The PDK used here is ASAP7 with modified .lib files: the timing, capacitance and power values were changed, while the .lef, .gds and wire RC files are unchanged. All results below are for the modified .lib, and differ from what the original PDK gives.

**src/rtl/key_debounce_pulser.sv**
```systemverilog
// Pushbutton conditioner: synchronises a raw key, debounces it and turns it into
// single-cycle press, release and auto-repeat strobes in the clk domain.
module key_debounce_pulser #(
    parameter bit          ACTIVE_LOW      = 1'b1,
    parameter int unsigned DEBOUNCE_CYCLES = 1000000,
    parameter bit          REPEAT_EN       = 1'b1,
    parameter int unsigned REPEAT_DELAY    = 25000000,
    parameter int unsigned REPEAT_RATE     = 5000000
) (
    input  logic clk,
    input  logic reset,
    input  logic key_in_i,
    output logic key_level_o,
    output logic press_pulse_o,
    output logic release_pulse_o,
    output logic repeat_pulse_o
);

    localparam int unsigned MaxDr  = (DEBOUNCE_CYCLES > REPEAT_DELAY) ? DEBOUNCE_CYCLES
                                                                      : REPEAT_DELAY;
    localparam int unsigned MaxCnt = (MaxDr > REPEAT_RATE) ? MaxDr : REPEAT_RATE;
    localparam int unsigned CntW   = $clog2(MaxCnt) + 1;

    localparam logic [CntW-1:0] DebLast   = CntW'(DEBOUNCE_CYCLES - 1);
    localparam logic [CntW-1:0] DelayLast = CntW'(REPEAT_DELAY - 1);
    localparam logic [CntW-1:0] RateLast  = CntW'(REPEAT_RATE - 1);

    typedef enum logic [2:0] {
        StIdle,
        StPressChk,
        StPressed,
        StRepeat,
        StReleaseChk
    } state_e;

    logic            sync1_q, sync2_q;
    logic            k;
    state_e          state_q, state_d;
    logic [CntW-1:0] cnt_q, cnt_d;
    logic            level_q, level_d;
    logic            press_q, press_d;
    logic            release_q, release_d;
    logic            repeat_q, repeat_d;

    // Synchroniser holds the normalised level, so 0 always means "not pressed".
    always_ff @(posedge clk or posedge reset) begin
        if (reset) begin
            sync1_q <= 1'b0;
            sync2_q <= 1'b0;
        end else begin
            sync1_q <= key_in_i ^ ACTIVE_LOW;
            sync2_q <= sync1_q;
        end
    end

    assign k = sync2_q;

    always_ff @(posedge clk or posedge reset) begin
        if (reset) begin
            state_q   <= StIdle;
            cnt_q     <= '0;
            level_q   <= 1'b0;
            press_q   <= 1'b0;
            release_q <= 1'b0;
            repeat_q  <= 1'b0;
        end else begin
            state_q   <= state_d;
            cnt_q     <= cnt_d;
            level_q   <= level_d;
            press_q   <= press_d;
            release_q <= release_d;
            repeat_q  <= repeat_d;
        end
    end

    always_comb begin
        state_d   = state_q;
        cnt_d     = cnt_q + 1'b1;
        level_d   = level_q;
        press_d   = 1'b0;
        release_d = 1'b0;
        repeat_d  = 1'b0;
        unique case (state_q)
            StIdle: begin
                cnt_d = '0;
                if (k) state_d = StPressChk;
            end
            StPressChk: begin
                if (!k) begin
                    state_d = StIdle;
                    cnt_d   = '0;
                end else if (cnt_q == DebLast) begin
                    state_d = StPressed;
                    cnt_d   = '0;
                    press_d = 1'b1;
                    level_d = 1'b1;
                end
            end
            StPressed: begin
                if (!k) begin
                    state_d = StReleaseChk;
                    cnt_d   = '0;
                end else if (REPEAT_EN && cnt_q == DelayLast) begin
                    state_d  = StRepeat;
                    cnt_d    = '0;
                    repeat_d = 1'b1;
                end else if (!REPEAT_EN && cnt_q == '1) begin
                    cnt_d = cnt_q;
                end
            end
            StRepeat: begin
                if (!k) begin
                    state_d = StReleaseChk;
                    cnt_d   = '0;
                end else if (cnt_q == RateLast) begin
                    cnt_d    = '0;
                    repeat_d = 1'b1;
                end
            end
            StReleaseChk: begin
                // A return to pressed restarts the repeat delay from zero.
                if (k) begin
                    state_d = StPressed;
                    cnt_d   = '0;
                end else if (cnt_q == DebLast) begin
                    state_d   = StIdle;
                    cnt_d     = '0;
                    release_d = 1'b1;
                    level_d   = 1'b0;
                end
            end
            default: begin
                state_d = StIdle;
                cnt_d   = '0;
            end
        endcase
    end

    assign key_level_o     = level_q;
    assign press_pulse_o   = press_q;
    assign release_pulse_o = release_q;
    assign repeat_pulse_o  = repeat_q;

endmodule

```
**config.mk**
```make
export PLATFORM = asap7
export DESIGN_NAME = key_debounce_pulser
export DESIGN_NICKNAME = d
export VERILOG_FILES = /design/src/rtl/key_debounce_pulser.sv
export SDC_FILE = /design/constraint.sdc
export NUM_CORES = 1
export LEC_CHECK = 0
export BUFFER_PORTS_ARGS = -buffer_cell BUFx4_ASAP7_75t_R
export CORE_UTILIZATION = 40
export CORNER = TC
export CTS_BUF_LIST = BUFx4_ASAP7_75t_R BUFx8_ASAP7_75t_R
export CTS_CLUSTER_DIAMETER = 25
export DETAILED_ROUTE_END_ITERATION = 8
export MAX_ROUTING_LAYER = M5
export PLACE_DENSITY_LB_ADDON = 0.2
export SLEW_MARGIN = 20
export SYNTH_ARGS = -nofsm -noshare
export SYNTH_HDL_FRONTEND = slang
export SYNTH_SLANG_ARGS = --single-unit
export TC_NLDM_LIB_FILES = /design/modified/asap7sc7p5t_AO_RVT_TT_nldm_211120.lib /design/modified/asap7sc7p5t_INVBUF_RVT_TT_nldm_220122.lib /design/modified/asap7sc7p5t_OA_RVT_TT_nldm_211120.lib /design/modified/asap7sc7p5t_SIMPLE_RVT_TT_nldm_211120.lib /design/modified/asap7sc7p5t_SEQ_RVT_TT_nldm_220123.lib
```
**constraint.sdc**
```tcl
# times in ps, capacitances in fF
create_clock -name clk -period 505 [get_ports clk]
set_clock_uncertainty 10 [all_clocks]
set_input_delay 50.5 -clock clk [delete_from_list [all_inputs] [get_ports clk]]
set_output_delay 50.5 -clock clk [all_outputs]
set_load 2 [all_outputs]
```
**asap7_excerpts/config.mk**
```make
# From asap7/config.mk (excerpt)
# A value set with ?= is a default, which the design's own settings replace.
export DONT_USE_CELLS          = *x1p*_ASAP7* *xp*_ASAP7*
export DONT_USE_CELLS          += SDF* ICG*
export IO_PLACER_H             ?= M4
export IO_PLACER_V             ?= M5
export PLACE_DENSITY ?= 0.60
export MIN_ROUTING_LAYER       ?= M2
export MIN_CLK_ROUTING_LAYER   ?= M4
export MAX_ROUTING_LAYER       ?= M7
```
**asap7_excerpts/tech.lef**
```lef
# From asap7/lef/asap7_tech_1x_201209.lef (excerpt)
LAYER M1
  TYPE ROUTING ;
  DIRECTION VERTICAL ;
  PITCH 0.036 ;
  WIDTH 0.018 ;
END M1
LAYER M2
  TYPE ROUTING ;
  DIRECTION HORIZONTAL ;
  WIDTH 0.018 ;
  PITCH 0.045 0.036 ;
END M2
LAYER M3
  TYPE ROUTING ;
  DIRECTION VERTICAL ;
  PITCH 0.036 ;
  WIDTH 0.018 ;
END M3
LAYER M4
  TYPE ROUTING ;
  DIRECTION HORIZONTAL ;
  PITCH 0.048 ;
  WIDTH 0.024 ;
END M4
LAYER M5
  TYPE ROUTING ;
  DIRECTION VERTICAL ;
  PITCH 0.048 ;
  WIDTH 0.024 ;
END M5
LAYER M6
  TYPE ROUTING ;
  DIRECTION HORIZONTAL ;
  PITCH 0.064 ;
  WIDTH 0.032 ;
END M6
LAYER M7
  TYPE ROUTING ;
  DIRECTION VERTICAL ;
  PITCH 0.064 ;
  WIDTH 0.032 ;
  TYPE ROUTING ;
  DIRECTION VERTICAL ;
END M7
# From asap7/lef/asap7sc7p5t_28_R_1x_220121a.lef (excerpt)
SITE asap7sc7p5t
  CLASS CORE ;
  SIZE 0.054 BY 0.270 ;
END asap7sc7p5t
```
**asap7_excerpts/setRC.tcl**
```tcl
# From asap7/setRC.tcl (excerpt)
# kohm/um and fF/um, for estimates until the routed wires are extracted.
set_layer_rc -layer M2 -resistance 4.62311E-02 -capacitance 1.84542E-01
set_layer_rc -layer M3 -resistance 3.63251E-02 -capacitance 1.53955E-01
set_layer_rc -layer M4 -resistance 2.03083E-02 -capacitance 1.89434E-01
set_layer_rc -layer M5 -resistance 1.93005E-02 -capacitance 1.71593E-01
set_layer_rc -layer M6 -resistance 1.18619E-02 -capacitance 1.76146E-01
set_layer_rc -layer M7 -resistance 1.25311E-02 -capacitance 1.47030E-01
set_wire_rc -signal -resistance 3.23151E-02 -capacitance 1.73323E-01
set_wire_rc -clock -resistance 5.13971E-02 -capacitance 1.44549E-01
```
**asap7_excerpts/modified/cells.lib**
```liberty
/* modified .lib (not the original values) */
/* An excerpt, not the whole library; the values are the modified ones that the flow read. Cells:
   for some kinds of gate, the type with the most instances after synthesis (run 1). It also covers
   part of the worst setup path after synthesis (run 1). Some of that path's arcs have their delay
   table, with only the index points near the path's slews and loads. Of an arc's conditions, only
   those that set its delay on the path are kept. The other tables are samples, cut to their first
   index points. Units and nominal conditions, the same in each file, are given once. Other cells,
   attributes and tables are omitted. */
/* /design/modified/asap7sc7p5t_AO_RVT_TT_nldm_211120.lib (modified) */
library (asap7sc7p5t_AO_RVT_TT_nldm_211120) {
  delay_model : table_lookup;
  capacitive_load_unit (1,ff);
  leakage_power_unit : "1pW";
  time_unit : "1ps";
  voltage_unit : "1V";
  nom_voltage : 0.7;
  lu_table_template (delay_template_7x7_x1) {
    variable_1 : input_net_transition;
    variable_2 : total_output_net_capacitance;
  }
  cell (AO21x1_ASAP7_75t_R) {
    area : 0.08748;
    leakage_power () {
      value : 194.133;
    }
    pin (Y) {
      direction : output;
      function : "(A1 * A2) + (B)";
    }
    pin (A1) {
      direction : input;
      capacitance : 0.617188;
      rise_capacitance : 0.617188;
      fall_capacitance : 0.607702;
    }
    pin (A2) {
      direction : input;
      capacitance : 0.632722;
      rise_capacitance : 0.632722;
      fall_capacitance : 0.632267;
    }
    pin (B) {
      direction : input;
      capacitance : 0.633518;
      rise_capacitance : 0.626606;
      fall_capacitance : 0.633518;
    }
  }
  cell (AO32x1_ASAP7_75t_R) {
    area : 0.11664;
    pin (Y) {
      direction : output;
      function : "(A1 * A2 * A3) + (B1 * B2)";
      timing () {
        related_pin : "A3";
        timing_sense : positive_unate;
        timing_type : combinational;
        when : "(A1 * A2 * B1 * !B2)";
        cell_fall (delay_template_7x7_x1) {
          index_1 ("20, 40, 80");
          index_2 ("2.88, 5.76");
          values ( \
            "41.8254, 51.6271", \
            "46.8312, 56.6459", \
            "55.2803, 65.2168" \
          );
        }
      }
    }
    pin (A1) {
      direction : input;
      capacitance : 0.557663;
      rise_capacitance : 0.553347;
      fall_capacitance : 0.557663;
    }
    pin (A2) {
      direction : input;
      capacitance : 0.462728;
      rise_capacitance : 0.462728;
      fall_capacitance : 0.458632;
    }
    pin (A3) {
      direction : input;
      capacitance : 0.516513;
      rise_capacitance : 0.516513;
      fall_capacitance : 0.511767;
    }
    pin (B1) {
      direction : input;
      capacitance : 0.491787;
      rise_capacitance : 0.491787;
      fall_capacitance : 0.491771;
    }
    pin (B2) {
      direction : input;
      capacitance : 0.445258;
      rise_capacitance : 0.445258;
      fall_capacitance : 0.438976;
    }
  }
}
/* /design/modified/asap7sc7p5t_INVBUF_RVT_TT_nldm_220122.lib (modified) */
library (asap7sc7p5t_INVBUF_RVT_TT_nldm_211120) {
  lu_table_template (delay_template_7x7_x1) {
    variable_1 : input_net_transition;
    variable_2 : total_output_net_capacitance;
  }
  cell (BUFx3_ASAP7_75t_R) {
    area : 0.08748;
    leakage_power () {
      value : 368.345;
    }
    pin (Y) {
      direction : output;
      function : "A";
      timing () {
        related_pin : "A";
        timing_sense : positive_unate;
        timing_type : combinational;
        cell_rise (delay_template_7x7_x1) {
          index_1 ("20, 40, 80");
          index_2 ("5.76, 11.52");
          values ( \
            "43.1376, 55.6179", \
            "51.7272, 64.3648", \
            "63.293, 75.9403" \
          );
        }
      }
    }
    pin (A) {
      direction : input;
      capacitance : 0.755508;
      rise_capacitance : 0.755508;
      fall_capacitance : 0.755479;
    }
  }
  cell (INVx1_ASAP7_75t_R) {
    area : 0.04374;
    leakage_power () {
      value : 110.503;
    }
    pin (Y) {
      direction : output;
      function : "!A";
      timing () {
        related_pin : "A";
        timing_sense : negative_unate;
        timing_type : combinational;
        cell_fall (delay_template_7x7_x1) {
          index_1 ("20, 40, 80");
          index_2 ("2.88, 5.76");
          values ( \
            "30.3628, 45.7", \
            "40.5623, 57.8308", \
            "54.7744, 77.7851" \
          );
        }
      }
    }
    pin (A) {
      direction : input;
      capacitance : 0.675722;
      rise_capacitance : 0.675722;
      fall_capacitance : 0.675415;
    }
  }
}
/* /design/modified/asap7sc7p5t_OA_RVT_TT_nldm_211120.lib (modified) */
library (asap7sc7p5t_OA_RVT_TT_nldm_211120) {
  lu_table_template (delay_template_7x7_x1) {
    variable_1 : input_net_transition;
    variable_2 : total_output_net_capacitance;
  }
  power_lut_template (power_template_7x7_x1) {
    variable_1 : input_transition_time;
    variable_2 : total_output_net_capacitance;
  }
  cell (OA211x2_ASAP7_75t_R) {
    area : 0.11664;
    leakage_power () {
      value : 334.321;
    }
    pin (Y) {
      direction : output;
      function : "(A1 * B * C) + (A2 * B * C)";
      timing () {
        related_pin : "A1";
        timing_sense : positive_unate;
        timing_type : combinational;
        cell_rise (delay_template_7x7_x1) {
          index_1 ("40, 80");
          index_2 ("1.44, 2.88");
          values ( \
            "42.7705, 47.6706", \
            "52.6666, 57.6563" \
          );
        }
      }
      internal_power () {
        related_pin : "C";
        when : "(!A1 * A2 * B)";
        rise_power (power_template_7x7_x1) {
          index_1 ("5, 10");
          index_2 ("1.44, 2.88, 5.76");
          values ( \
            "0.096699, 0.0998753, 0.103934", \
            "0.0956862, 0.098934, 0.103271" \
          );
        }
      }
    }
    pin (A1) {
      direction : input;
      capacitance : 0.678448;
      rise_capacitance : 0.671541;
      fall_capacitance : 0.678448;
    }
    pin (A2) {
      direction : input;
      capacitance : 0.718502;
      rise_capacitance : 0.718145;
      fall_capacitance : 0.718502;
    }
    pin (B) {
      direction : input;
      capacitance : 0.547399;
      rise_capacitance : 0.547399;
      fall_capacitance : 0.538693;
    }
    pin (C) {
      direction : input;
      capacitance : 0.562191;
      rise_capacitance : 0.562191;
      fall_capacitance : 0.55024;
    }
  }
}
/* /design/modified/asap7sc7p5t_SIMPLE_RVT_TT_nldm_211120.lib (modified) */
library (asap7sc7p5t_SIMPLE_RVT_TT_nldm_211120) {
  lu_table_template (delay_template_7x7_x1) {
    variable_1 : input_net_transition;
    variable_2 : total_output_net_capacitance;
  }
  power_lut_template (power_template_7x7_x1) {
    variable_1 : input_transition_time;
    variable_2 : total_output_net_capacitance;
  }
  cell (AND5x1_ASAP7_75t_R) {
    area : 0.11664;
    leakage_power () {
      value : 153.825;
    }
    pin (Y) {
      direction : output;
      function : "(A * B * C * D * E)";
      timing () {
        related_pin : "A";
        timing_sense : positive_unate;
        timing_type : combinational;
        cell_rise (delay_template_7x7_x1) {
          index_1 ("5, 10");
          index_2 ("5.76, 11.52, 23.04");
          values ( \
            "54.5134, 77.8102, 123.022", \
            "55.6122, 78.8952, 124.147" \
          );
        }
      }
    }
    pin (A) {
      direction : input;
      capacitance : 0.716481;
      rise_capacitance : 0.713825;
      fall_capacitance : 0.716481;
    }
    pin (B) {
      direction : input;
      capacitance : 0.65005;
      rise_capacitance : 0.65005;
      fall_capacitance : 0.635202;
    }
    pin (C) {
      direction : input;
      capacitance : 0.64876;
      rise_capacitance : 0.64876;
      fall_capacitance : 0.632292;
    }
    pin (D) {
      direction : input;
      capacitance : 0.65076;
      rise_capacitance : 0.65076;
      fall_capacitance : 0.632821;
    }
    pin (E) {
      direction : input;
      capacitance : 0.701983;
      rise_capacitance : 0.701983;
      fall_capacitance : 0.68265;
    }
  }
  cell (NAND2x1_ASAP7_75t_R) {
    area : 0.08748;
    leakage_power () {
      value : 103.096;
    }
    pin (Y) {
      direction : output;
      function : "(!A) + (!B)";
    }
    pin (A) {
      direction : input;
      capacitance : 1.15851;
      rise_capacitance : 1.15851;
      fall_capacitance : 1.11615;
    }
    pin (B) {
      direction : input;
      capacitance : 1.15869;
      rise_capacitance : 1.15695;
      fall_capacitance : 1.15869;
    }
  }
  cell (NAND3x2_ASAP7_75t_R) {
    area : 0.2916;
    pin (Y) {
      direction : output;
      function : "(!A) + (!B) + (!C)";
      timing () {
        related_pin : "C";
        timing_sense : negative_unate;
        timing_type : combinational;
        cell_rise (delay_template_7x7_x1) {
          index_1 ("20, 40");
          index_2 ("5.76, 11.52");
          values ( \
            "40.8395, 57.385", \
            "51.4826, 68.1103" \
          );
        }
      }
    }
    pin (A) {
      direction : input;
      capacitance : 3.09329;
      rise_capacitance : 3.0837;
      fall_capacitance : 3.09329;
    }
    pin (B) {
      direction : input;
      capacitance : 3.02371;
      rise_capacitance : 3.02371;
      fall_capacitance : 2.9046;
    }
    pin (C) {
      direction : input;
      capacitance : 2.79006;
      rise_capacitance : 2.79006;
      fall_capacitance : 2.65323;
    }
  }
  cell (NOR2x1_ASAP7_75t_R) {
    area : 0.08748;
    leakage_power () {
      value : 155.099;
    }
    pin (Y) {
      direction : output;
      function : "(!A * !B)";
      timing () {
        related_pin : "A";
        timing_sense : negative_unate;
        timing_type : combinational;
        cell_rise (delay_template_7x7_x1) {
          index_1 ("5, 10");
          index_2 ("0.72, 1.44, 2.88");
          values ( \
            "15.5735, 20.2814, 29.5559", \
            "18.0966, 22.8416, 32.1643" \
          );
        }
      }
    }
    pin (A) {
      direction : input;
      capacitance : 1.44196;
      rise_capacitance : 1.38779;
      fall_capacitance : 1.44196;
    }
    pin (B) {
      direction : input;
      capacitance : 1.46474;
      rise_capacitance : 1.46474;
      fall_capacitance : 1.46118;
    }
  }
  cell (OR3x1_ASAP7_75t_R) {
    area : 0.08748;
    leakage_power () {
      value : 106.689;
    }
    pin (Y) {
      direction : output;
      function : "(A) + (B) + (C)";
      internal_power () {
        related_pin : "C";
        rise_power (power_template_7x7_x1) {
          index_1 ("5, 10, 20");
          index_2 ("0.72, 1.44");
          values ( \
            "0.0569931, 0.0593776", \
            "0.0548917, 0.0572319", \
            "0.0527045, 0.0545344" \
          );
        }
      }
    }
    pin (A) {
      direction : input;
      capacitance : 0.703896;
      rise_capacitance : 0.703896;
      fall_capacitance : 0.7014;
    }
    pin (B) {
      direction : input;
      capacitance : 0.658144;
      rise_capacitance : 0.644674;
      fall_capacitance : 0.658144;
    }
    pin (C) {
      direction : input;
      capacitance : 0.658484;
      rise_capacitance : 0.643758;
      fall_capacitance : 0.658484;
    }
  }
  cell (OR4x1_ASAP7_75t_R) {
    area : 0.10206;
    pin (Y) {
      direction : output;
      function : "(A) + (B) + (C) + (D)";
      timing () {
        related_pin : "B";
        timing_sense : positive_unate;
        timing_type : combinational;
        cell_fall (delay_template_7x7_x1) {
          index_1 ("80, 160, 320");
          index_2 ("1.44, 2.88");
          values ( \
            "61.1743, 68.9581", \
            "74.195, 82.2909", \
            "94.8629, 103.423" \
          );
        }
      }
    }
    pin (A) {
      direction : input;
      capacitance : 0.709448;
      rise_capacitance : 0.709448;
      fall_capacitance : 0.705073;
    }
    pin (B) {
      direction : input;
      capacitance : 0.656707;
      rise_capacitance : 0.643878;
      fall_capacitance : 0.656707;
    }
    pin (C) {
      direction : input;
      capacitance : 0.651855;
      rise_capacitance : 0.639065;
      fall_capacitance : 0.651855;
    }
    pin (D) {
      direction : input;
      capacitance : 0.675006;
      rise_capacitance : 0.660202;
      fall_capacitance : 0.675006;
    }
  }
  cell (TIEHIx1_ASAP7_75t_R) {
    area : 0.04374;
    leakage_power () {
      value : 1.13988;
    }
    pin (H) {
      direction : output;
      function : "1";
    }
  }
  cell (XOR2x2_ASAP7_75t_R) {
    area : 0.16038;
    leakage_power () {
      value : 256.046;
    }
    pin (Y) {
      direction : output;
      function : "(A * !B) + (!A * B)";
      timing () {
        related_pin : "A";
        timing_sense : positive_unate;
        timing_type : combinational;
        when : "!B";
        cell_rise (delay_template_7x7_x1) {
          index_1 ("5, 10");
          index_2 ("1.44, 2.88");
          values ( \
            "21.2775, 24.8861", \
            "22.3918, 25.9979" \
          );
        }
      }
    }
    pin (A) {
      direction : input;
      capacitance : 0.994504;
      rise_capacitance : 0.906279;
      fall_capacitance : 0.994504;
    }
    pin (B) {
      direction : input;
      capacitance : 1.04979;
      rise_capacitance : 1.04979;
      fall_capacitance : 1.04148;
    }
  }
}
/* /design/modified/asap7sc7p5t_SEQ_RVT_TT_nldm_220123.lib (modified) */
library (asap7sc7p5t_SEQ_RVT_TT_nldm_220123) {
  lu_table_template (delay_template_7x7) {
    variable_1 : input_net_transition;
    variable_2 : total_output_net_capacitance;
  }
  power_lut_template (passive_power_template_7x1) {
    variable_1 : input_transition_time;
  }
  cell (DFFASRHQNx1_ASAP7_75t_R) {
    area : 0.37908;
    leakage_power () {
      value : 470.345;
    }
    pin (QN) {
      direction : output;
      function : "IQN";
      timing () {
        related_pin : "CLK";
        timing_sense : non_unate;
        timing_type : rising_edge;
        cell_rise (delay_template_7x7) {
          index_1 ("5, 10, 20");
          index_2 ("2.88, 5.76, 11.52");
          values ( \
            "104.653, 127.365, 166.453", \
            "107.436, 130.15, 169.238", \
            "112.851, 135.557, 174.679" \
          );
        }
      }
    }
    pin (CLK) {
      direction : input;
      capacitance : 0.578624;
      rise_capacitance : 0.578624;
      fall_capacitance : 0.57637;
      internal_power () {
        when : "(!D * !RESETN * !SETN * !QN)";
        rise_power (passive_power_template_7x1) {
          index_1 ("5, 10, 20");
          values ( \
            "0.248323, 0.24562, 0.241082" \
          );
        }
      }
    }
    pin (D) {
      direction : input;
      capacitance : 0.702099;
      rise_capacitance : 0.702099;
      fall_capacitance : 0.698444;
    }
    pin (RESETN) {
      direction : input;
      capacitance : 0.924737;
      rise_capacitance : 0.924737;
      fall_capacitance : 0.921655;
    }
    pin (SETN) {
      direction : input;
      capacitance : 1.34931;
      rise_capacitance : 1.34655;
      fall_capacitance : 1.34931;
    }
    ff (IQN,IQNN) {
      clear : "!SETN";
      clocked_on : "CLK";
      next_state : "!D";
      preset : "!RESETN";
    }
  }
}
```
Results with the modified .lib:
# Cells and area after synthesis (run 1), for the excerpt's cell types
[synth_cells_by_type]
columns = ["lib_cell", "n", "area_um2"]
rows = [
  ["DFFASRHQNx1", 35, 13.268],
  ["INVx1", 19, 0.831],
  ["OA211x2", 16, 1.866],
  ["OR3x1", 14, 1.225],
  ["AND5x1", 9, 1.050],
  ["NOR2x1", 8, 0.700],
  ["XOR2x2", 7, 1.123],
  ["OR4x1", 7, 0.714],
  ["BUFx3", 6, 0.525],
  ["NAND2x1", 6, 0.525],
  ["AO21x1", 3, 0.262],
  ["AO32x1", 2, 0.233],
  ["NAND3x2", 1, 0.292],
  ["TIEHIx1", 1, 0.044],
  ["types not in the excerpt (15)", 61, 6.765],
  ["total", 195, 29.422],
]

# Slew, load and delay along the worst setup path after synthesis (run 1)
# No wires, ideal clock.
[synth_path_start]
path_kind = "flip-flop to flip-flop"
launch_clk_at_ps = 0.0
[synth_path_arcs]
columns = ["lib_cell", "pins", "edge_in_out", "input_transition_ps", "output_load_fF", "arc_delay_ps", "out_arrival_ps"]
rows = [
  ["DFFASRHQNx1", "CLK to QN", "rise to rise", 0.0, 3.71, 108.4, 108.4],
  ["INVx1", "A to Y", "rise to fall", 74.4, 5.03, 69.4, 177.8],
  ["OR4x1", "B to Y", "fall to fall", 80.7, 1.52, 61.7, 239.5],
  ["AO32x1", "A3 to Y", "fall to fall", 24.1, 3.40, 44.6, 284.2],
  ["NAND3x2", "C to Y", "fall to rise", 28.6, 6.88, 48.7, 332.8],
  ["BUFx3", "A to Y", "rise to rise", 64.4, 7.07, 61.7, 394.5],
  ["OA211x2", "A1 to Y", "rise to rise", 41.7, 0.70, 40.7, 435.1],
]
[synth_path_end]
arrival_ps = 435.1
t_required_ps = 458.5
path_slack_ps = 23.3

Results with the modified .lib:
==> flow_summary.json, run 1 <==
{
  "status": "completed",
  "fmax_ghz": 2.05,
  "routed-wl-m4_um": 26,
  "hold_viol": 0,
  "synthesis.instances": 195,
  "cts_tree": "built",
  "port_buffers": 6,
  "layout_common_cells": "35 x DFFASRHQNx1, 35 x TIEHIx1, 28 x BUFx3, 18 x INVx1, 16 x OA211x2",
  "dp_cells": 315,
  "p_leak_nw": 49.2,
  "vias": 2062,
  "avgSynthCellArea_um2": 0.151,
  "final.setup.tns_ps": 0,
  "r2r-end": "cnt_q[15]$_DFF_PP0_",
  "netlist_area_um2": 29.4,
  "first_global_vias": 1896,
  "dr_wl_m3_um": 280,
  "maxSlewHeadroom_pct": 40.3,
  "swShare_pct": 49.0,
  "numCtsBuffers": 5,
  "cp-end-kind": "register",
  "drive_gt1_share_pct": 36.9,
  "final_area_um2": 36.0,
  "placed_cell_area_um2": 35.0,
  "dieArea_um2": 112,
  "finalSetupViolations": 0,
  "power.total_mw": 0.182,
  "wl_um": 537,
  "fp.dieW_um": 10.6,
  "clockPowerShare_pct": 28.7,
  "cell_internal_pwr_mw": 0.0925,
  "start_kind": "register",
  "drc": 0,
  "drtPass1Iterations": 2,
  "grt_max_degree": 29,
  "cts_resized": 0,
  "fp.dieH_um": 10.6,
  "p_switching_mw": 0.0891,
  "core_area_um2": 71.4,
  "place.gp.congestion": 0.596,
  "critPathKind": "reg -> reg",
  "grt_pass1_wl_um": 908,
  "slew_viol_final": 0,
  "cts-root-buf": "BUFx4",
  "reg2reg_slack_ps": 17,
  "clock_latency_ps": 96,
  "worstRegToRegCells": 5,
  "seq_area_frac_synth_pct": 45.1,
  "worstMarginPinSlew_ps": 191,
  "boundaryPins": 7,
  "cp_max_fo": 28,
  "htreeDepth": 2,
  "rows": 31,
  "cp.required_ps": 563,
  "clkTransAtPathRegs_ps": 37,
  "start_util_pct": 41.2,
  "hp-class": "in -> async",
  "clock_path_buffers": 2,
  "viasPerCell": 6.34,
  "wl_m2_um": 221,
  "p_comb_share_pct": 40.1,
  "fillers": 400,
  "r2r_start": "cnt_q[7]$_DFF_PP0_",
  "dp_hpwl_um": 393,
  "yosys_warnings": 1,
  "period_share_pct": 96.6,
  "drv_cap": 0,
  "clock-sinks": 35,
  "power_density_nw_per_um2": 5050,
  "min_period_ps": 488,
  "post_drt_wl_per_cell_um": 1.65,
  "rsz0062_at_grt": "no",
  "synth.distinct_cells": 29,
  "postCtsSetupBuffers": 0,
  "area_delta_synth_final_pct": 22.2,
  "cp.arrival_ps": 546,
  "drtIter0Drc": 90,
  "grt_use_total_pct": 8.34,
  "antenna_left": 0,
  "ys_ff_latch": 35,
  "peakVddDrop_mv": 1.21,
  "nets": 266,
  "final_cell_count_no_fill": 325,
  "seq_power_share_pct": 31.2,
  "antenna_cells": 0,
  "gr-total-overflow": 0
}
layer usage:
| layer | GRT usage [%] | part of all wire [%] | vias up |
|---|---|---|---|
| M7 | - | 0 | - |
| M6 | - | 0 | 0 |
| M5 | 1.79 | 1.5 | 0 |
| M4 | 1.72 | 4.8 | 11 |
| M3 | 13.0 | 52 | 79 |
| M2 | 14.6 | 41 | 1167 |
| M1 | - | - | 805 |
registers in the layout, indices dropped and copies added (netlist names):
signal	flops
sync1_q	1
state_q	3
key_level_o	1
repeat_pulse_o	1
release_pulse_o	1
cnt_q	26
press_pulse_o	1
k	1
worst max-delay path: stages (launching register included):
cell         delay [ps]
DFFASRHQNx1         130
NAND2x1              49
NOR3x1               49
AO32x1               52
NAND3x2              98
OA211x2              67
power by group through the flow:
stage / clock network (mW) / logic [mW] / registers [mW]
6_report: 0.0521 / 0.0728 / 0.0567
5_1_grt: 0.0558 / 0.0761 / 0.0570
4_1_cts: 0.0529 / 0.0728 / 0.0567
3_5_place_dp: 0 / 0.0725 / 0.0585
3_3_place_gp: 0 / 0.0727 / 0.0584
2_1_floorplan: 0 / 0.0565 / 0.0625
worst max path at each step:
stage	startpoint	to	cells past startpoint
5_1_grt	cnt_q[7]$_DFF_PP0_	cnt_q[13]$_DFF_PP0_	5
4_1_cts	cnt_q[7]$_DFF_PP0_	cnt_q[11]$_DFF_PP0_	5
2_1_floorplan	state_q[0]$_DFFE_PP0P_	cnt_q[17]$_DFF_PP0_	6
6_report	cnt_q[7]$_DFF_PP0_	cnt_q[15]$_DFF_PP0_	5
3_3_place_gp	cnt_q[7]$_DFF_PP0_	cnt_q[19]$_DFF_PP0_	5
3_5_place_dp	cnt_q[7]$_DFF_PP0_	cnt_q[11]$_DFF_PP0_	5
kinds of logic after synthesis:
kind of cell | Yosys count | synth area share (%)
other | 1 | 0.149
AND/OR/NAND/NOR | 68 | 23.0
AO/OA/AOI/OAI | 49 | 19.2
flip-flops | 35 | 45.1
XOR/XNOR | 11 | 6.00
buffers and inverters | 31 | 6.59
cell usage after synthesis:
library cell,count,area (um^2)
INVx1,19,0.831
AO32x1,2,0.233
BUFx3,6,0.525
AND4x1,7,0.714
AO21x1,3,0.262
AND3x1,4,0.350
NOR3x1,1,0.160
DFFASRHQNx1,35,13.3
AO31x2,1,0.233
OR2x2,5,0.437
OA21x2,12,1.22
NAND2x1,6,0.525
OAI21x1,13,1.52
XNOR2x2,4,0.642
XOR2x2,7,1.12
OA211x2,16,1.87
NAND3x2,1,0.292
BUFx6f,2,0.292
OR3x1,14,1.22
NOR2x1,8,0.700
OR3x2,1,0.102
AND2x2,3,0.262
OR4x1,7,0.714
OR5x1,2,0.233
AOI211x1,1,0.175
BUFx2,4,0.292
AND5x1,9,1.05
TIEHIx1,1,0.0437
AO22x1,1,0.131
metrics by stage:
| stage | setup WS [ps] | hold WS (ps) | util (%) |
|---|---|---|---|
| 5_1_grt | 2.70 | 5.44 | 50.3 |
| 3_3_place_gp | 13.4 | 71.0 | 49.0 |
| 6_report | 17.1 | 4.92 | 50.3 |
| 2_1_floorplan | 23.3 | 32.1 | - |
| 3_5_place_dp | 9.97 | 71.5 | 49.0 |
| 4_1_cts | 10.5 | 5.44 | 50.3 |
cell type report:
class	count	area (um^2)	share of cell area, %
Tap cell	62	1.81	5.03
Inverter	19	0.846	2.35
Timing Repair Buffer	39	3.57	9.94
Clock buffer	6	0.685	1.91
Clock inverter	1	0.0729	0.203
Sequential cell	35	13.3	36.9
Multi-Input combinational cell	128	14.2	39.4
Tie cell	35	1.53	4.26
repair_timing:
action,in CTS,in global routing
hold buffers,3,0
endpoints found under the setup margin,0,12
endpoints found under the hold margin,18,0
Power figures use the tool's default switching activity.
==> run 2, diff against run 1 <==
--- a/config.mk
+++ b/config.mk
@@ -12,7 +12,7 @@
 export CTS_CLUSTER_DIAMETER = 25
 export DETAILED_ROUTE_END_ITERATION = 8
 export MAX_ROUTING_LAYER = M5
-export PLACE_DENSITY_LB_ADDON = 0.2
+export PLACE_DENSITY_LB_ADDON = 0.3
 export SLEW_MARGIN = 20
 export SYNTH_ARGS = -nofsm -noshare
 export SYNTH_HDL_FRONTEND = slang
Results with the modified .lib:
==> run 2 against run 1 <==
Count of clock-buffer cells in the layout shrank 1. Via count grew 1.1%. Highest routed layer unchanged. Largest cell class unchanged. Clock power grew 2%. Sequential power shrank 0.9%. Critical endpoint is now cnt_q[22]$_DFF_PP0_.
==> flow_summary.json, run 2 (synthesis gave the netlist of run 1 again) <==
{
  "viasPerCell": 6.46,
  "cp_max_fo": 10,
  "power_density_nw_per_um2": 5390,
  "start_kind": "register",
  "final.setup.tns_ps": 0,
  "cts-root-buf": "BUFx4",
  "grt_max_degree": 27,
  "core_area_um2": 71.4,
  "clock-sinks": 35,
  "clkTransAtPathRegs_ps": 42,
  "finish.utilization_pct": 50.1,
  "drc": 0,
  "place.gp.congestion": 0.584,
  "cp-end-kind": "register",
  "cp.arrival_ps": 542,
  "nets": 263,
  "p_leak_nw": 47.7,
  "dp_cells": 311,
  "cp.required_ps": 570,
  "boundaryPins": 7,
  "gr-total-overflow": 0,
  "cts_tree": "built",
  "dp_hpwl_um": 379,
  "port_buffers": 6,
  "period_share_pct": 94.4,
  "reg_top3": "cnt_q: 26 flops, state_q: 3 flops",
  "top_register": "cnt_q",
  "grt_use_total_pct": 7.83,
  "largest_reg_flops": 26,
  "drtPass1Iterations": 3,
  "grt_pass1_wl_um": 865,
  "drv_cap": 0,
  "area_delta_synth_final_pct": 21.6,
  "slew_viol_final": 0,
  "status": "completed",
  "worstMarginPinSlew_ps": 142,
  "hold_ws_ps": 7.63,
  "antenna_left": 0,
  "rows": 31,
  "final_cell_count_no_fill": 323,
  "peakVddDrop_mv": 1.41,
  "fp.dieH_um": 10.6,
  "hold_viol": 0,
  "min_period_ps": 477,
  "wl_um": 515,
  "antenna_cells": 0,
  "clock_path_buffers": 2,
  "fmax_ghz": 2.10,
  "start_util_pct": 41.2,
  "layout_common_cells": "35 x DFFASRHQNx1, 35 x TIEHIx1, 23 x BUFx3, 18 x INVx1, 16 x OA211x2",
  "drive_gt1_share_pct": 36.4,
  "htreeDepth": 2,
  "first_global_vias": 1896,
  "drtIter0Drc": 30,
  "rsz0062_at_grt": "no",
  "post_drt_wl_per_cell_um": 1.59,
  "critPathKind": "reg -> reg",
  "finalSetupViolations": 0,
  "fp.dieW_um": 10.6,
  "maxSlewHeadroom_pct": 55.7,
  "vias": 2085,
  "hp-class": "in -> reg",
  "clock_latency_ps": 98,
  "numCtsBuffers": 5,
  "dieArea_um2": 112
}
## run 2: cell count changes in the layout (fill, tap and decap cells not counted)
cell	previous run	this run
BUFx3	28	23
INVx4	0	2
BUFx2	3	4
BUFx6f	2	3
BUFx8	1	0
INVx3	1	0
INVx5	0	1
## run 2: layer usage
| layer | part of all wire [%] | track usage (%) | wire, um | vias up |
|---|---|---|---|---|
| M1 | - | - | - | 800 |
| M2 | 40 | 13.7 | 205 | 1185 |
| M3 | 51 | 12.3 | 265 | 91 |
| M4 | 7.0 | 1.64 | 36 | 9 |
| M5 | 1.4 | 1.44 | 7 | 0 |
| M6 | 0 | - | 0 | 0 |
| M7 | 0 | - | 0 | - |
## run 2: power by group
group	internal (mW)	switching (mW)	total, mW
Sequential	0.0527	0.00353	0.0562
Combinational	0.0272	0.0563	0.0835
Clock	0.0171	0.0358	0.0529
## run 2: stage by stage
step / worst slack [ps] / instance area [um^2] / power (mW)
finish: 28.2 / 35.8 / 0.193
floorplan: 23.3 / 30.9 / 0.119
global route: 18.8 / 35.8 / 0.200
global placement: 40.8 / 34.7 / 0.140
CTS: 30.9 / 35.8 / 0.194
detailed placement: 37.4 / 34.7 / 0.141
## run 2: what timing repair did
action                    CTS  global route
resized for setup           0             0
hold endpoints to repair   16             0
setup buffers               0             0
hold buffers                4             0
## run 2: path summary, 6_finish.rpt
| check | from | endpoint | slack, ps | cells after the start |
|---|---|---|---|---|
| setup / recovery | cnt_q[2]$_DFF_PP0_ | cnt_q[22]$_DFF_PP0_ | 28 | 5 |
| hold / removal | key_in_i | sync1_q$_DFF_PP0_ | 8 | 4 |
| setup reg to reg | cnt_q[2]$_DFF_PP0_ | cnt_q[22]$_DFF_PP0_ | 28 | 5 |
| hold reg to reg | sync1_q$_DFF_PP0_ | k$_DFF_PP0_ | 71 | 1 |
| max in group asynchronous | reset | cnt_q[19]$_DFF_PP0_ | 301 | 5 |
| min in group asynchronous | reset | cnt_q[4]$_DFF_PP0_ | 29 | 4 |
## run 2: worst max-delay path, cell delays in order, from the launching register on
cell and delay (ps):
DFFASRHQNx1 112, OR5x1 94, OR4x1 96, OR3x2 73
XOR2x2 39, OA21x2 25
## run 2: layout make-up
| class | count | area [um^2] |
|---|---|---|
| clock buffers | 5 | 0.510 |
| clock inverters | 3 | 0.277 |
| fillers | 374 | 35.6 |
| inverters | 19 | 0.846 |
| multi-input cells | 128 | 14.2 |
| flip-flops and latches | 35 | 13.3 |
| well taps | 62 | 1.81 |
| tie cells | 35 | 1.53 |
| repair buffers | 36 | 3.35 |
==> run 3, diff against run 2 <==
--- a/config.mk
+++ b/config.mk
@@ -12,7 +12,7 @@
 export CTS_CLUSTER_DIAMETER = 25
 export DETAILED_ROUTE_END_ITERATION = 8
 export MAX_ROUTING_LAYER = M5
-export PLACE_DENSITY_LB_ADDON = 0.3
+export PLACE_DENSITY_LB_ADDON = 0.08
 export SLEW_MARGIN = 20
 export SYNTH_ARGS = -nofsm -noshare
 export SYNTH_HDL_FRONTEND = slang
Results with the modified .lib:
==> run 3 against run 2 <==
Cell count up 0.31%. Critical endpoint unchanged. Utilization up 0.31 points. Largest power group unchanged. Highest routed layer unchanged. Non-clock buffer count up 1. Global-route usage up 0.32 points.
==> flow_summary.json, run 3 (synthesis gave the netlist of run 1 again) <==
{
  "status": "completed",
  "maxSlewHeadroom_pct": 54.7,
  "drive_gt1_share_pct": 36.6,
  "viasPerCell": 6.48,
  "period_share_pct": 95.9,
  "regArea_um2": 13.3,
  "drc": 0,
  "seq_power_share_pct": 28.8,
  "port_buffers": 6,
  "area_delta_synth_final_pct": 22.3,
  "numCtsBuffers": 5,
  "cell_internal_pwr_mw": 0.101,
  "p_leak_nw": 48.7,
  "peakVddDrop_mv": 1.40,
  "hold_buffers": 3,
  "start_util_pct": 41.2,
  "clockPowerShare_pct": 28.3,
  "core_area_um2": 71.4,
  "htreeDepth": 2,
  "rsz0062_at_grt": "no",
  "cts-root-buf": "BUFx4",
  "clock_latency_ps": 97,
  "p_switching_mw": 0.0941,
  "clock_path_buffers": 2,
  "antenna_cells": 0,
  "start_kind": "register",
  "vias": 2099,
  "largest_reg_flops": 26,
  "top_register": "cnt_q",
  "worstMarginPinSlew_ps": 145,
  "clkTransAtPathRegs_ps": 40,
  "antenna_left": 0,
  "first_global_vias": 1948,
  "fmax_ghz": 2.07,
  "post_drt_wl_per_cell_um": 1.65,
  "cp-end-kind": "register",
  "reg2reg_slack_ps": 21,
  "drtIter0Drc": 26,
  "layout_common_cells": "35 x DFFASRHQNx1, 35 x TIEHIx1, 24 x BUFx3, 18 x INVx1, 16 x OA211x2",
  "critPathKind": "reg -> reg",
  "drv_cap": 0,
  "power_density_nw_per_um2": 5440,
  "hold_viol": 0,
  "finalSetupViolations": 0,
  "r2r-end": "cnt_q[22]$_DFF_PP0_",
  "place.gp.congestion": 0.566,
  "postCtsSetupBuffers": 0,
  "hp-class": "in -> async",
  "multi_input_area_um2": 14.2,
  "cts_tree": "built",
  "r2r_start": "cnt_q[4]$_DFF_PP0_",
  "slew_viol_final": 0,
  "fp.dieW_um": 10.6,
  "rows": 31,
  "worstRegToRegCells": 5,
  "fillers": 386,
  "nets": 264,
  "wl_um": 535,
  "drtPass1Iterations": 3,
  "grt_use_total_pct": 8.15,
  "grt_max_degree": 20,
  "dieArea_um2": 112,
  "boundaryPins": 7,
  "cp.required_ps": 567,
  "cp_max_fo": 10,
  "p_comb_share_pct": 42.9,
  "min_period_ps": 484,
  "gr-total-overflow": 0,
  "final.setup.tns_ps": 0,
  "cts_resized": 0,
  "finish.utilization_pct": 50.4,
  "reg_top3": "cnt_q: 26 flops, state_q: 3 flops",
  "grt_pass1_wl_um": 905,
  "swShare_pct": 48.1,
  "dp_hpwl_um": 390,
  "fp.dieH_um": 10.6,
  "clock-sinks": 35,
  "cp.arrival_ps": 546
}
## run 3: through the flow
step | std cells | hold slack, ps | setup slack, ps | power [mW] | cell area [um^2]
finish | 324 | 1.98 | 20.9 | 0.196 | 36.0
global route | 324 | 1.98 | 13.0 | 0.204 | 36.0
CTS | 324 | 2.09 | 22.0 | 0.196 | 36.0
detailed placement | 313 | 71.5 | 32.1 | 0.141 | 34.9
global placement | 313 | 71.0 | 38.0 | 0.142 | 34.9
floorplan | 229 | 32.1 | 23.3 | 0.119 | 30.9
## run 3: cell type report
class,instances,area share (%)
multi-input cells,128,39.4
inverters,19,2.35
clock buffers,6,1.90
clock inverters,2,0.446
flip-flops and latches,35,36.9
well taps,62,5.02
tie cells,35,4.25
repair buffers,37,9.77
## run 3: per-layer routing
metal  routed length [um]  GRT usage (%)
M6                      0              -
M3                    270           12.4
M2                    227           15.0
M5                      6           1.25
M4                     31           1.75
M7                      0              -
## run 3: critical path, cell delays in order (launching register included)
cell	delay, ps
DFFASRHQNx1	113
OR5x1	96
OR4x1	98
OR3x2	74
XOR2x2	40
OA21x2	26
## run 3: worst max path at each step
stage | depth (start not counted) | end | slack (ps) | start
after global routing | 5 | cnt_q[22]$_DFF_PP0_ | 13 | cnt_q[4]$_DFF_PP0_
after detailed placement | 5 | cnt_q[22]$_DFF_PP0_ | 32 | cnt_q[4]$_DFF_PP0_
after floorplan | 6 | cnt_q[17]$_DFF_PP0_ | 23 | state_q[0]$_DFFE_PP0P_
after global placement | 5 | cnt_q[22]$_DFF_PP0_ | 38 | cnt_q[4]$_DFF_PP0_
final | 5 | cnt_q[22]$_DFF_PP0_ | 21 | cnt_q[4]$_DFF_PP0_
after CTS | 5 | cnt_q[22]$_DFF_PP0_ | 22 | cnt_q[4]$_DFF_PP0_
## run 3: power groups by stage
stage                     clock (mW)  sequential [mW]  combinational, mW
after detailed placement           0           0.0582             0.0832
after CTS                     0.0562           0.0564             0.0839
final                         0.0555           0.0563             0.0839
after global placement             0           0.0582             0.0841
after global routing          0.0590           0.0567             0.0882
after floorplan                    0           0.0625             0.0565
